[src/rtl/iob_pkg.sv]
// Shared constants and types for the PDP-6 I/O-bus character output slave.
package iob_pkg;

    localparam logic [6:0] DEV_TTY_OUT = 7'o12;
    localparam logic [6:0] DEV_PTP     = 7'o10;

    // Bus bit numbering is PDP-6 style: bit 0 is the MSB, bit 35 the LSB.
    localparam int IOB_ST_BUSY    = 30;
    localparam int IOB_ST_DONE    = 31;
    localparam int IOB_ST_PIA_LSB = 33;
    localparam int IOB_DATA_MSB   = 28;
    localparam int IOB_DATA_LSB   = 35;

    typedef enum logic [1:0] {
        TX_IDLE,
        TX_START,
        TX_DATA,
        TX_STOP
    } tx_state_e;

    function automatic logic [1:7] pi_decode(input logic [2:0] level);
        logic [1:7] v;
        v = '0;
        if (level != 3'd0) v[level] = 1'b1;
        return v;
    endfunction

endpackage

[src/rtl/iob_ser_out_ser_tx_shift.sv]
// Async serial transmitter: start bit, 8 data bits LSB first, STOPBITS stop bits.
module ser_tx_shift
    import iob_pkg::*;
#(
    parameter int unsigned CLKDIV   = 16,
    parameter int unsigned STOPBITS = 2
) (
    input  logic       clk,
    input  logic       reset,
    input  logic       clr,
    input  logic       load,
    input  logic [7:0] char_in,
    output logic       busy,
    output logic       fin,
    output logic       ser_out
);

    tx_state_e   state, state_n;
    logic [15:0] div_cnt, div_n;
    logic [2:0]  bit_cnt, bit_n;
    logic [7:0]  shreg, shreg_n;
    logic        tick;

    assign tick = (div_cnt == 16'(CLKDIV - 1));

    always_ff @(posedge clk or negedge reset) begin
        if (!reset) begin
            state   <= TX_IDLE;
            div_cnt <= '0;
            bit_cnt <= '0;
            shreg   <= '0;
        end else begin
            state   <= state_n;
            div_cnt <= div_n;
            bit_cnt <= bit_n;
            shreg   <= shreg_n;
        end
    end

    always_comb begin
        state_n = state;
        div_n   = div_cnt;
        bit_n   = bit_cnt;
        shreg_n = shreg;
        fin     = 1'b0;
        if (clr) begin
            state_n = TX_IDLE;
            div_n   = '0;
            bit_n   = '0;
        end else begin
            // fin reflects the end of the current frame even when a load restarts it
            case (state)
                TX_IDLE: ;
                TX_START: begin
                    if (tick) begin
                        div_n   = '0;
                        bit_n   = '0;
                        state_n = TX_DATA;
                    end else div_n = div_cnt + 16'd1;
                end
                TX_DATA: begin
                    if (tick) begin
                        div_n   = '0;
                        shreg_n = shreg >> 1;
                        if (bit_cnt == 3'd7) begin
                            bit_n   = '0;
                            state_n = TX_STOP;
                        end else bit_n = bit_cnt + 3'd1;
                    end else div_n = div_cnt + 16'd1;
                end
                TX_STOP: begin
                    if (tick) begin
                        div_n = '0;
                        if (bit_cnt == 3'(STOPBITS - 1)) begin
                            state_n = TX_IDLE;
                            fin     = 1'b1;
                        end else bit_n = bit_cnt + 3'd1;
                    end else div_n = div_cnt + 16'd1;
                end
                default: state_n = TX_IDLE;
            endcase
            if (load) begin
                state_n = TX_START;
                div_n   = '0;
                bit_n   = '0;
                shreg_n = char_in;
            end
        end
    end

    assign busy = (state != TX_IDLE);

    always_comb begin
        case (state)
            TX_START: ser_out = 1'b0;
            TX_DATA:  ser_out = shreg[0];
            default:  ser_out = 1'b1;
        endcase
    end

endmodule

[src/rtl/iob_ser_out.sv]
// PDP-6 I/O-bus character-serial output slave (DATAO/CONO/CONI/DATAI, PI request).
// Define SER_OUT_DBUF_EN to add a holding register behind the shifter.
module iob_ser_out
    import iob_pkg::*;
#(
    parameter logic [6:0]  DEV      = DEV_TTY_OUT,
    parameter int unsigned CLKDIV   = 16,
    parameter int unsigned STOPBITS = 2
) (
    input  logic        clk,
    input  logic        reset,
    input  logic        iob_poweron,
    input  logic        iob_reset,
    input  logic        datao_clear,
    input  logic        datao_set,
    input  logic        cono_clear,
    input  logic        cono_set,
    input  logic        iob_fm_datai,
    input  logic        iob_fm_status,
    input  logic        rdi_pulse,
    input  logic [3:9]  ios,
    input  logic [0:35] iob_write,
    output logic [1:7]  pi_req,
    output logic [0:35] iob_read,
    output logic        dr_split,
    output logic        rdi_data,
    output logic        ser_out
);

    logic       sel, bus_clr, wr;
    logic [0:7] char_buf, wr_char;
    logic [2:0] pia;
    logic       done, done_n, busy;
    logic       tx_busy, tx_fin, tx_load;
    logic [7:0] tx_char;
    logic       unused;

    assign sel      = (ios == DEV);
    assign bus_clr  = iob_reset | ~iob_poweron;
    assign wr       = sel & datao_set;
    assign wr_char  = ((sel & datao_clear) ? '0 : char_buf) | iob_write[IOB_DATA_MSB:IOB_DATA_LSB];
    assign dr_split = 1'b0;
    assign rdi_data = 1'b0;
    assign unused   = ^{rdi_pulse, iob_write[0:27]};

`ifdef SER_OUT_DBUF_EN
    logic [7:0] hold_char, hold_char_n;
    logic       hold_full, hold_full_n;

    assign busy = tx_busy | hold_full;

    always_ff @(posedge clk or negedge reset) begin
        if (!reset) begin
            hold_char <= '0;
            hold_full <= 1'b0;
        end else if (bus_clr) begin
            hold_char <= '0;
            hold_full <= 1'b0;
        end else begin
            hold_char <= hold_char_n;
            hold_full <= hold_full_n;
        end
    end
`else
    assign busy = tx_busy;
`endif

    always_comb begin
        tx_load = 1'b0;
        tx_char = wr_char;
        done_n  = done;
        if (tx_fin) done_n = 1'b1;
`ifdef SER_OUT_DBUF_EN
        hold_char_n = hold_char;
        hold_full_n = hold_full;
        if (tx_fin && hold_full) begin
            tx_load     = 1'b1;
            tx_char     = hold_char;
            hold_full_n = 1'b0;
        end
        // A write only bypasses the holding register when the shifter is free this cycle
        if (wr) begin
            if (tx_busy && !(tx_fin && !hold_full)) begin
                hold_char_n = wr_char;
                hold_full_n = 1'b1;
                done_n      = 1'b0;
            end else begin
                tx_load = 1'b1;
                tx_char = wr_char;
                done_n  = 1'b1;
            end
        end
`else
        if (wr) begin
            tx_load = 1'b1;
            done_n  = 1'b0;
        end
`endif
        if (sel && cono_clear) done_n = 1'b0;
        if (sel && cono_set && iob_write[IOB_ST_DONE]) done_n = 1'b1;
    end

    always_ff @(posedge clk or negedge reset) begin
        if (!reset) begin
            char_buf <= '0;
            pia      <= '0;
            done     <= 1'b0;
            pi_req   <= '0;
        end else if (bus_clr) begin
            char_buf <= '0;
            pia      <= '0;
            done     <= 1'b0;
            pi_req   <= '0;
        end else begin
            if (wr) char_buf <= wr_char;
            else if (sel && datao_clear) char_buf <= '0;
            pia <= ((sel && cono_clear) ? 3'd0 : pia)
                 | ((sel && cono_set) ? iob_write[IOB_ST_PIA_LSB:IOB_DATA_LSB] : 3'd0);
            done   <= done_n;
            pi_req <= done ? pi_decode(pia) : '0;
        end
    end

    ser_tx_shift #(
        .CLKDIV  (CLKDIV),
        .STOPBITS(STOPBITS)
    ) u_tx (
        .clk    (clk),
        .reset  (reset),
        .clr    (bus_clr),
        .load   (tx_load),
        .char_in(tx_char),
        .busy   (tx_busy),
        .fin    (tx_fin),
        .ser_out(ser_out)
    );

    always_comb begin
        iob_read = '0;
        if (sel && iob_fm_status) begin
            iob_read[IOB_ST_BUSY]                  = busy;
            iob_read[IOB_ST_DONE]                  = done;
            iob_read[IOB_ST_PIA_LSB:IOB_DATA_LSB]  = pia;
        end
        if (sel && iob_fm_datai)
            iob_read[IOB_DATA_MSB:IOB_DATA_LSB] = iob_read[IOB_DATA_MSB:IOB_DATA_LSB] | char_buf;
    end

endmodule
[config.mk]
export PLATFORM = asap7
export DESIGN_NAME = iob_ser_out
export DESIGN_NICKNAME = d
export VERILOG_FILES = /design/src/rtl/iob_pkg.sv /design/src/rtl/iob_ser_out_ser_tx_shift.sv /design/src/rtl/iob_ser_out.sv
export SDC_FILE = /design/constraint.sdc
export NUM_CORES = 1
export LEC_CHECK = 0
export ABC_AREA = 1
export BUFFER_PORTS_ARGS = -buffer_cell BUFx2_ASAP7_75t_R
export CAP_MARGIN = 20
export CORE_MARGIN = 2.5
export CORE_UTILIZATION = 60
export CORNER = WC
export CTS_BUF_LIST = BUFx2_ASAP7_75t_R BUFx4_ASAP7_75t_R BUFx8_ASAP7_75t_R
export CTS_CLUSTER_SIZE = 14
export DETAILED_ROUTE_END_ITERATION = 6
export GPL_TIMING_DRIVEN = 0
export PLACE_DENSITY = 0.93
export RECOVER_POWER = 50
export SLEW_MARGIN = 20
export SYNTH_ARGS = -nofsm -noshare
export SYNTH_HDL_FRONTEND = slang
export SYNTH_SLANG_ARGS = --single-unit
[constraint.sdc]
# times in ps, capacitances in fF
create_clock -name clk -period 692 [get_ports clk]
set_input_delay 69.2 -clock clk [delete_from_list [all_inputs] [get_ports clk]]
set_output_delay 69.2 -clock clk [all_outputs]
set_load 1 [all_outputs]
==> out/summary.txt, run 1 <==
CTS tree: done
Row Count: 32
Die H: 14.1 um
Fin area: 58.4 um2
Yosys top cell area share: 37.0%
Via count: 3496
Yosys warns: 1
Root buf cell: BUFx2
Most used cell, CP: BUFx2
Sum Neg Setup Slack: 0 ps
HP Class: primary input to register
# diodes: 0
Arr. time, crit path: 413 ps
Post-layout nets: 567
Placed Area: 57.7 um2
Core region area: 77.9 um2
CTS Sinks: 48
First-pass detailed-route iteration total: 4
CP endpoint kind: primary output
Endpoints failing hold: 0
Max stage delay on crit path: 127 ps
Vias in the first global route: 3338
Max-cap viol count: 0
Gate Count Post-Synth: 385
Area fraction in compound gates after synthesis: 18.2%
CP bufs+invs: 3
Share of cells above drive strength 1: 27.8%
Post-synthesis simple-gate area fraction: 32.4%
Top_reg_cell synth: DFFASRHQNx1
Adder-cell area share of the yosys netlist: 0%
Mapped Area: 49.2 um2
# port buffers: 40
DR WL/cell: 1.76 um
Starting Density: 63.2%
CP Launch Type: register
Post-route ant nets: 0
CTS H-tree lvls: 2
TritonCTS Buffers: 5
Max Fanout on Critical Path: 5
Crit path max-delay family: flip-flops
Largest net degree at the start of global routing: 20
Area contributors post-synth: DFFASRHQNx1, NAND2x1, OAI21x1
Peak VDD IR: 0.792 mV
Slew HR: 61.1%
I/O pin count: 100
Seq/Total Area, Yosys: 37.0%
RSZ-0062 raised after global routing: no
Min Tclk post-route: 482 ps
First-pass GRT wire length: 1630 um
Syn Area/Cell: 0.128 um2
Status: finished, final reports clean
Total GRT Usage: 6.29%
Crit-path cells: AND2x2 -> INVx1 -> AO32x1 -> BUFx2 -> BUFx2
Least-Margin Pin Slew: 124 ps
# fillers: 387
Final wirelength: 1020 um
Die width: 14.1 um
Endpoints failing setup: 0
HPWL Detailed: 869 um
Total grt overflow: 0
Final Cycle Share: 69.7%
Yosys reg bits: 48
Postcts setup bufs: 0
Clock slew at reported path FFs: 69 ps
DRC viols: 0
Max Freq: 2070 MHz
Clk buf depth: 2
Pwr Density: 1620 nW/um2
Post-synthesis xor/xnor area fraction: 0.326%
Slew Viols, Final: 0
Synth area leader: DFFASRHQNx1
Critical setup path kind: register to primary output
WP data required: 623 ps
Drt via density: 6.05
Ys async rst share: 100%
Routability cong.: 0.553
Largest family of logic cells by synthesized area: simple AND/OR/NAND/NOR gates
Yosys cell types: 35
Layout area overhead: 18.7%
Worst-Skew Late Latency: 86 ps
Critical Path Slowest Stage Cell: DFFASRHQNx1
CTS-repair resized insts: 0
Initial DRC Count: 93
Clock skew: 9.56 ps
DIE AREA: 198 um2
Leakage Power: 647 nW
placed cells by master, fill, tap and decap left out, types with 5 or more instances in the layout:
| cell type | Yosys | layout |
|---|---|---|
| NOR2x2 | 8 | 8 |
| AND2x2 | 18 | 18 |
| TIEHIx1 | 1 | 48 |
| NAND2x1 | 46 | 46 |
| OA21x2 | 8 | 8 |
| OAI21x1 | 28 | 28 |
| INVx1 | 52 | 52 |
| AOI21x1 | 14 | 14 |
| NAND2x2 | 7 | 7 |
| NAND3x1 | 5 | 5 |
| TIELOx1 | 1 | 30 |
| AO21x1 | 11 | 11 |
| AO32x1 | 8 | 8 |
| NOR2x1 | 35 | 35 |
| BUFx2 | 37 | 87 |
| AO22x1 | 7 | 7 |
| AND3x1 | 19 | 19 |
| NOR3x1 | 7 | 7 |
| OR3x1 | 6 | 6 |
| DFFASRHQNx1 | 48 | 48 |
path summary, 6_finish.rpt:
path | slack (ps) | cells past startpoint | startpoint | to
worst min register to register | 84 | 1 | u_tx.shreg[7]$_DFFE_PN0P_ | u_tx.shreg[7]$_DFFE_PN0P_
worst max-delay path | 210 | 5 | u_tx.state[1]$_DFFE_PN0P_ | iob_read[30]
worst max register to register | 228 | 8 | u_tx.div_cnt[7]$_DFFE_PN0P_ | u_tx.div_cnt[0]$_DFFE_PN0P_
max in group asynchronous | 531 | 4 | reset | u_tx.div_cnt[4]$_DFFE_PN0P_
worst min-delay path | 17 | 3 | iob_write[31] | done$_DFFE_PN0P_
min in group asynchronous | 30 | 3 | reset | pia[1]$_DFF_PN0_
timing repair:
item                                   in CTS  in global routing
endpoints found under the hold margin      19                  1
setup endpoints to repair                   0                  0
hold buffers                                2                  1
kinds of logic (layout without fill, tap and decap cells):
kind of cell,Yosys count,in the layout
xor+xnor,1,1
other cells,2,78
flops,48,48
buf+inv,97,150
simple gates,158,158
compound gates,79,79
where the power goes:
group	switching, mW	internal [mW]	total [mW]
Combinational	0.0144	0.00811	0.0230
Clock	0.0213	0.0109	0.0322
Sequential	0.00117	0.0380	0.0393
routing by layer:
| metal | vias up | share of wire (%) | wire (um) | global-route usage, % |
|---|---|---|---|---|
| M1 | 1387 | - | - | - |
| M2 | 1825 | 33 | 338 | 13.0 |
| M3 | 238 | 51 | 519 | 13.5 |
| M4 | 46 | 10 | 102 | 1.85 |
| M5 | 0 | 5.4 | 55 | 2.08 |
| M6 | 0 | 0 | 0 | 0 |
| M7 | - | 0 | 0 | 0 |
area by class of cell:
class                      count  area (um2)  area share (%)
clock buffer                   6       0.539           0.924
buffer                        41        3.28            5.62
inverter                      56        2.58            4.42
tie                           78        3.41            5.84
timing repair buffer          45        3.28            5.62
clock inverter                 2       0.175           0.300
sequential                    48        18.2            31.2
tap                           64        1.87            3.20
multi-input combinational    238        25.1            42.9
stage by stage:
stage / power [mW] / cells / hold slack, ps / worst slack [ps] / util (%)
global route: 0.0985 / 578 / 13.0 / 196 / 74.9
floorplan: 0.0571 / 461 / 41.0 / 277 / -
global placement: 0.0624 / 565 / 85.3 / 244 / 73.6
finish: 0.0945 / 578 / 17.1 / 210 / 74.9
CTS: 0.0948 / 577 / 4.16 / 212 / 75.1
detailed placement: 0.0632 / 567 / 83.9 / 240 / 74.0
state kept, by name, indices dropped and copies added, names as in the netlist:
| signal | cells |
|---|---|
| char_buf | 8 |
| done | 1 |
| pia | 3 |
| u_tx.state | 2 |
| u_tx.shreg | 8 |
| pi_req | 7 |
| u_tx.bit_cnt | 3 |
| u_tx.div_cnt | 16 |
worst register-to-register path, delay by kind of cell (launching register included):
family           cells  stage delay (ps)
flip-flops           1              131
AND/OR/NAND/NOR      8              307
synth_stat cells, drive strengths merged (7+ instances only):
master,n
AO22,7
OA21,8
AO21,12
NAND2,53
AOI21,14
NOR2,43
BUF,41
NOR3,7
AND2,19
DFFASRHQN,48
AND3,19
INV,56
AO32,8
OAI21,28
Power figures use the tool's default switching activity.
==> run 2: changes to the inputs <==
CORE_UTILIZATION = 50   (was 60)
PLACE_DENSITY = 0.84   (was 0.93)
clock period = 390 ps   (was 692 ps; I/O delays follow)
==> run 2 against run 1 <==
Effect of this change: the run now ends with setup timing unresolved; via count increased by 8.1%; final cell count increased by 9.2%; critical endpoint is now u_tx.div_cnt[6]$_DFFE_PN0P_; die area increased by 13%; utilization decreased by 8.6 points; global-route usage decreased by 0.34 points; combinational power increased by 130%; register-to-register slack got worse by 250 ps; non-clock buffer count increased by 46; worst hold slack got worse by 15 ps; wire length increased by 9.7%; first-iteration DRC count decreased by 60%; critical path depth increased by 3.
==> out/summary.txt, run 2 (synthesis results as in run 1) <==
Status: finished with violations
Layout area overhead: 29.4%
TritonCTS Buffers: 5
Crit path from: u_tx.div_cnt[4]$_DFFE_PN0P_
Endpoints failing hold: 0
WP data required: 447 ps
Max-cap viol count: 0
Clock slew at reported path FFs: 69 ps
Max Freq: 2420 MHz
Layout Cells excl Fill: 631
DRC viols: 0
Final Core Density: 66.3%
Commonest non-fill, non-tap cells in the layout: BUFx2, DFFASRHQNx1, TIEHIx1
Final setup margin: -23.4 ps
# diodes: 0
Min Tclk post-route: 413 ps
Top reg by flops: u_tx.div_cnt
Leakage Power: 758 nW
Worst-Skew Late Latency: 86 ps
Final Cycle Share: 106%
Post-layout nets: 613
Most used cell, CP: NAND2x2
Crit-path cells: NAND2x1 -> NOR2x1 -> NAND2x2 -> NOR2x2 -> NOR2x2 -> NAND2x2 -> NAND2x2 -> AND3x1
CP bufs+invs: 0
Die width: 14.9 um
Leading cell type in the layout, fill and taps excluded: BUFx2
Critical path depth: 8
Root buf cell: BUFx2
Critical setup path kind: register to register
Violated checks: setup timing
Total GRT Usage: 5.94%
Starting Density: 51.2%
RSZ-0062 raised after global routing: yes
Least-Margin Pin Slew: 129 ps
Slew HR: 59.7%
Pwr Density: 2680 nW/um2
R2R depth: 8
Core region area: 96.1 um2
CP endpoint kind: register
Crit path max-delay family: simple AND/OR/NAND/NOR gates
Share of cells above drive strength 1: 37.7%
Vias in the first global route: 3532
Endpoints failing setup: 28
Slew Viols, Final: 0
DIE AREA: 223 um2
Arr. time, crit path: 471 ps
Reg2Reg Setup Slack: -23 ps
# fillers: 504
Sequential Area: 18.2 um2
CP Launch Type: register
Via count: 3778
Clock skew: 11.1 ps
Critical Path Slowest Stage Cell: DFFASRHQNx1
DR WL/cell: 1.77 um
Sum Neg Setup Slack: -325 ps
Clk buf depth: 2
Post-route ant nets: 0
Worst r2r src: u_tx.div_cnt[4]$_DFFE_PN0P_
I/O pin count: 100
Placed cells: 575
Final wirelength: 1120 um
First-pass GRT wire length: 1780 um
Row Count: 36
CTS H-tree lvls: 2
Max stage delay on crit path: 123 ps
HPWL Detailed: 862 um
Worst R2R End: u_tx.div_cnt[6]$_DFFE_PN0P_
Routability cong.: 0.546
Die H: 14.9 um
Power Total: 0.171 mW
Top Registers: u_tx.div_cnt (16), char_buf (8), u_tx.shreg (8)
Total grt overflow: 0
Hold Startpoint: iob_write[28]
Initial DRC Count: 37
Max reg flops: 16
Peak VDD IR: 1.21 mV
# port buffers: 40
Drt via density: 5.99
First-pass detailed-route iteration total: 4
Largest net degree at the start of global routing: 18
Crit path to: u_tx.div_cnt[6]$_DFFE_PN0P_
HP Class: primary input to register
CTS tree: done
CTS Sinks: 48
Max Fanout on Critical Path: 4
Footprint of the multi-input gates: 26.3 um2
## run 2: cell count changes in the layout (fill, tap and decap cells not counted), sizes merged
cell  previous run  this run
BUF             92       137
## run 2: timing repair
| item | 4_1_cts | 5_1_grt |
|---|---|---|
| resized for setup | 28 | 7 |
| pin swaps | 28 | 19 |
| endpoints found under the setup margin | 31 | 31 |
| hold endpoints to repair | 19 | 0 |
| setup buffers | 34 | 10 |
| hold buffers | 6 | 0 |
## run 2: final cells by class
class / count / area share, %
multi-input cells: 238 / 41.2
flip-flops and latches: 48 / 28.6
repair buffers: 92 / 11.4
tie cells: 78 / 5.36
plain buffers: 40 / 5.04
inverters: 56 / 4.28
well taps: 72 / 3.30
clock buffers: 5 / 0.572
clock inverters: 2 / 0.229
## run 2: power by group
| group | internal [mW] | total (mW) | switching, mW |
|---|---|---|---|
| Sequential | 0.0674 | 0.0689 | 0.00141 |
| Combinational | 0.0222 | 0.0526 | 0.0298 |
| Clock | 0.0123 | 0.0491 | 0.0368 |
| Total | 0.102 | 0.171 | 0.0680 |
## run 2: layer usage
layer  routed length (um)  up-vias  track usage (%)  part of all wire, %
M1                      -     1476                -                    -
M2                    383     2022             12.2                   34
M3                    589      232             13.1                   53
M4                     90       46             1.41                  8.1
M5                     52        2             1.88                  4.7
M6                      0        0                0                    0
M7                      0        -                0                    0
## run 2: how the worst min path moves through the flow
| stage | end | slack, ps | depth (start not counted) |
|---|---|---|---|
| 2_1_floorplan | char_buf[0]$_DFFE_PN0P_ | 11 | 0 |
| 3_3_place_gp | char_buf[0]$_DFFE_PN0P_ | 81 | 3 |
| 3_5_place_dp | pi_req[5]$_DFF_PN0_ | 50 | 1 |
| 4_1_cts | pia[0]$_DFF_PN0_ | 1 | 3 |
| 5_1_grt | pia[2]$_DFF_PN0_ | 0.3 | 3 |
| 6_report | char_buf[0]$_DFFE_PN0P_ | 2 | 4 |
## run 2: through the flow
step | setup slack [ps] | hold WS, ps | instance area (um2)
2_1_floorplan | -14.4 | 10.8 | 53.0
3_3_place_gp | -49.0 | 81.1 | 58.0
3_5_place_dp | -60.3 | 50.2 | 58.4
4_1_cts | -17.5 | 1.40 | 63.1
5_1_grt | -32.5 | 0.264 | 63.7
6_report | -23.4 | 1.99 | 63.7
## run 2: worst min-delay path: cells and delay by family
| family | cells | cell delay, ps |
|---|---|---|
| buffers and inverters | 2 | 51 |
| AOI/OAI and AO/OA | 1 | 22 |
| and+or+nand+nor | 1 | 13 |
==> run 3: changes to the inputs <==
CELL_PAD_IN_SITES_DETAIL_PLACEMENT = 2   (was unset)
CELL_PAD_IN_SITES_GLOBAL_PLACEMENT = 2   (was unset)
CORE_UTILIZATION = 31   (was 50)
PLACE_DENSITY = 0.83   (was 0.84)
==> run 3 against run 2 <==
Effect of this change: the run still ends with setup timing unresolved; die area grew 39%; combinational power fell by 5.9%; sequential share of layout area decreased by 0.33 points; first-iteration DRC count rose by 8.1%; non-clock buffer count stayed put; global-route usage decreased by 0.81 points; setup slack better by 5.5 ps.
==> out/summary.txt, run 3 (synthesis results as in run 1) <==
Via count: 3753
HP Class: primary input to register
Least-Margin Pin Slew: 142 ps
Final wirelength: 1300 um
M2 wire length: 485 um
CP Launch Type: register
Crit-path cells: NAND2x1 -> NOR2x1 -> NAND2x2 -> NOR2x2 -> NOR2x2 -> NAND2x2 -> NAND2x2 -> AND3x1
# port buffers: 40
DR WL/cell: 1.99 um
Min Tclk post-route: 408 ps
Final Cycle Share: 105%
Pwr Density: 2890 nW/um2
Row Count: 45
Slew HR: 55.6%
Endpoints failing hold: 0
CP endpoint kind: register
Violated checks: setup timing
I/O pin count: 100
# diodes: 0
CP bufs+invs: 0
Total grt overflow: 0
Starting Density: 32.3%
Clock skew: 6.45 ps
Leakage Power: 772 nW
Endpoints failing setup: 22
Commonest non-fill, non-tap cells in the layout: BUFx2, DFFASRHQNx1, TIEHIx1
First-pass detailed-route iteration total: 4
Top Registers: u_tx.div_cnt (16), char_buf (8), u_tx.shreg (8)
Layout area overhead: 30.9%
Vias in the first global route: 3845
Most used cell, CP: NAND2x2
Footprint of the multi-input gates: 26.2 um2
Max-cap viol count: 0
Clk buf depth: 2
# fillers: 1014
Arr. time, crit path: 473 ps
Share of cells above drive strength 1: 37.3%
TritonCTS Buffers: 5
Die width: 17.6 um
WP data required: 455 ps
Power Total: 0.186 mW
First-pass GRT wire length: 2010 um
Leading cell type in the layout, fill and taps excluded: BUFx2
Die H: 17.6 um
Sum Neg Setup Slack: -200 ps
Core region area: 152 um2
Peak VDD IR: 1.54 mV
Max Freq: 2450 MHz
Slew Viols, Final: 0
Final setup margin: -17.9 ps
Drt via density: 5.77
Worst-Skew Late Latency: 88 ps
CTS H-tree lvls: 2
Critical Path Slowest Stage Cell: DFFASRHQNx1
Status: finished with violations
Top reg by flops: u_tx.div_cnt
Routability cong.: 0.538
Top Metal Used: M5
Max reg flops: 16
M4 Wirelength: 90 um
Critical setup path kind: register to register
RSZ-0062 raised after global routing: yes
DIE AREA: 310 um2
Total GRT Usage: 5.13%
Final Core Density: 42.3%
Post-layout nets: 613
Sequential Area: 18.2 um2
DRC viols: 0
Post-route ant nets: 0
Root buf cell: BUFx4
M3 wire length: 658 um
Clock slew at reported path FFs: 43 ps
HPWL Detailed: 1020 um
Max Fanout on Critical Path: 4
Max stage delay on crit path: 123 ps
Crit path max-delay family: simple AND/OR/NAND/NOR gates
CTS tree: done
Largest net degree at the start of global routing: 20
CTS Sinks: 48
Initial DRC Count: 40
run 3: cell types whose count changed in the layout (fill, tap and decap cells not counted), moves of 2 or more:
| cell | previous run | this run |
|---|---|---|
| INVx1 | 45 | 47 |
| BUFx4 | 0 | 5 |
| BUFx2 | 118 | 114 |
| INVx3 | 5 | 1 |
| INVx4 | 1 | 3 |
run 3: report_power, final:
group          internal, mW  leakage (nW)  switching [mW]
logic                0.0194           666          0.0294
clock network        0.0271          14.4          0.0407
registers            0.0674          92.1         0.00126
total                 0.114           772          0.0714
run 3: repair_timing:
item                                   in CTS  in global routing
setup buffers                              31                 12
hold buffers                                6                  1
pin swaps                                  23                 24
setup endpoints to repair                  31                 29
resized for setup                          20                  6
endpoints found under the hold margin      33                  1
run 3: stage by stage:
| step | hold WS [ps] | instances | setup slack [ps] | cell area [um2] |
|---|---|---|---|---|
| after global placement | 82.3 | 591 | -56.5 | 58.5 |
| after global routing | 3.30 | 650 | -35.3 | 64.4 |
| final | 7.49 | 650 | -17.9 | 64.4 |
| after floorplan | 10.8 | 461 | -14.4 | 53.0 |
| after detailed placement | 46.7 | 593 | -66.9 | 59.0 |
| after CTS | 2.22 | 638 | -15.8 | 63.6 |
run 3: path summary, 6_finish.rpt:
| path | start | end | slack, ps | depth (start not counted) |
|---|---|---|---|---|
| setup / recovery | u_tx.div_cnt[4]$_DFFE_PN0P_ | u_tx.div_cnt[1]$_DFFE_PN0P_ | -18 | 8 |
| hold / removal | iob_write[28] | char_buf[0]$_DFFE_PN0P_ | 7 | 4 |
| setup reg to reg | u_tx.div_cnt[4]$_DFFE_PN0P_ | u_tx.div_cnt[1]$_DFFE_PN0P_ | -18 | 8 |
| hold reg to reg | u_tx.shreg[7]$_DFFE_PN0P_ | u_tx.shreg[7]$_DFFE_PN0P_ | 85 | 1 |
| max in group asynchronous | reset | pi_req[7]$_DFF_PN0_ | 182 | 6 |
| min in group asynchronous | reset | u_tx.div_cnt[7]$_DFFE_PN0P_ | 42 | 5 |
run 3: cell type report:
type	count	area share, %
timing repair buffer	92	11.3
tie	78	5.30
buffer	40	4.98
inverter	56	4.14
tap	90	4.07
multi-input combinational	238	40.7
clock inverter	2	0.272
clock buffer	6	1.06
sequential	48	28.2
run 3: layer usage:
layer	GRT usage (%)	vias up
M1	-	1477
M2	10.4	2102
M3	11.0	130
M4	1.89	44
M5	1.44	0
M6	0	0
M7	0	-
run 3: tightest hold or removal path, stage by stage:
cell and delay, ps:
BUFx2 23, BUFx2 28, OAI21x1 21, NAND2x1 13
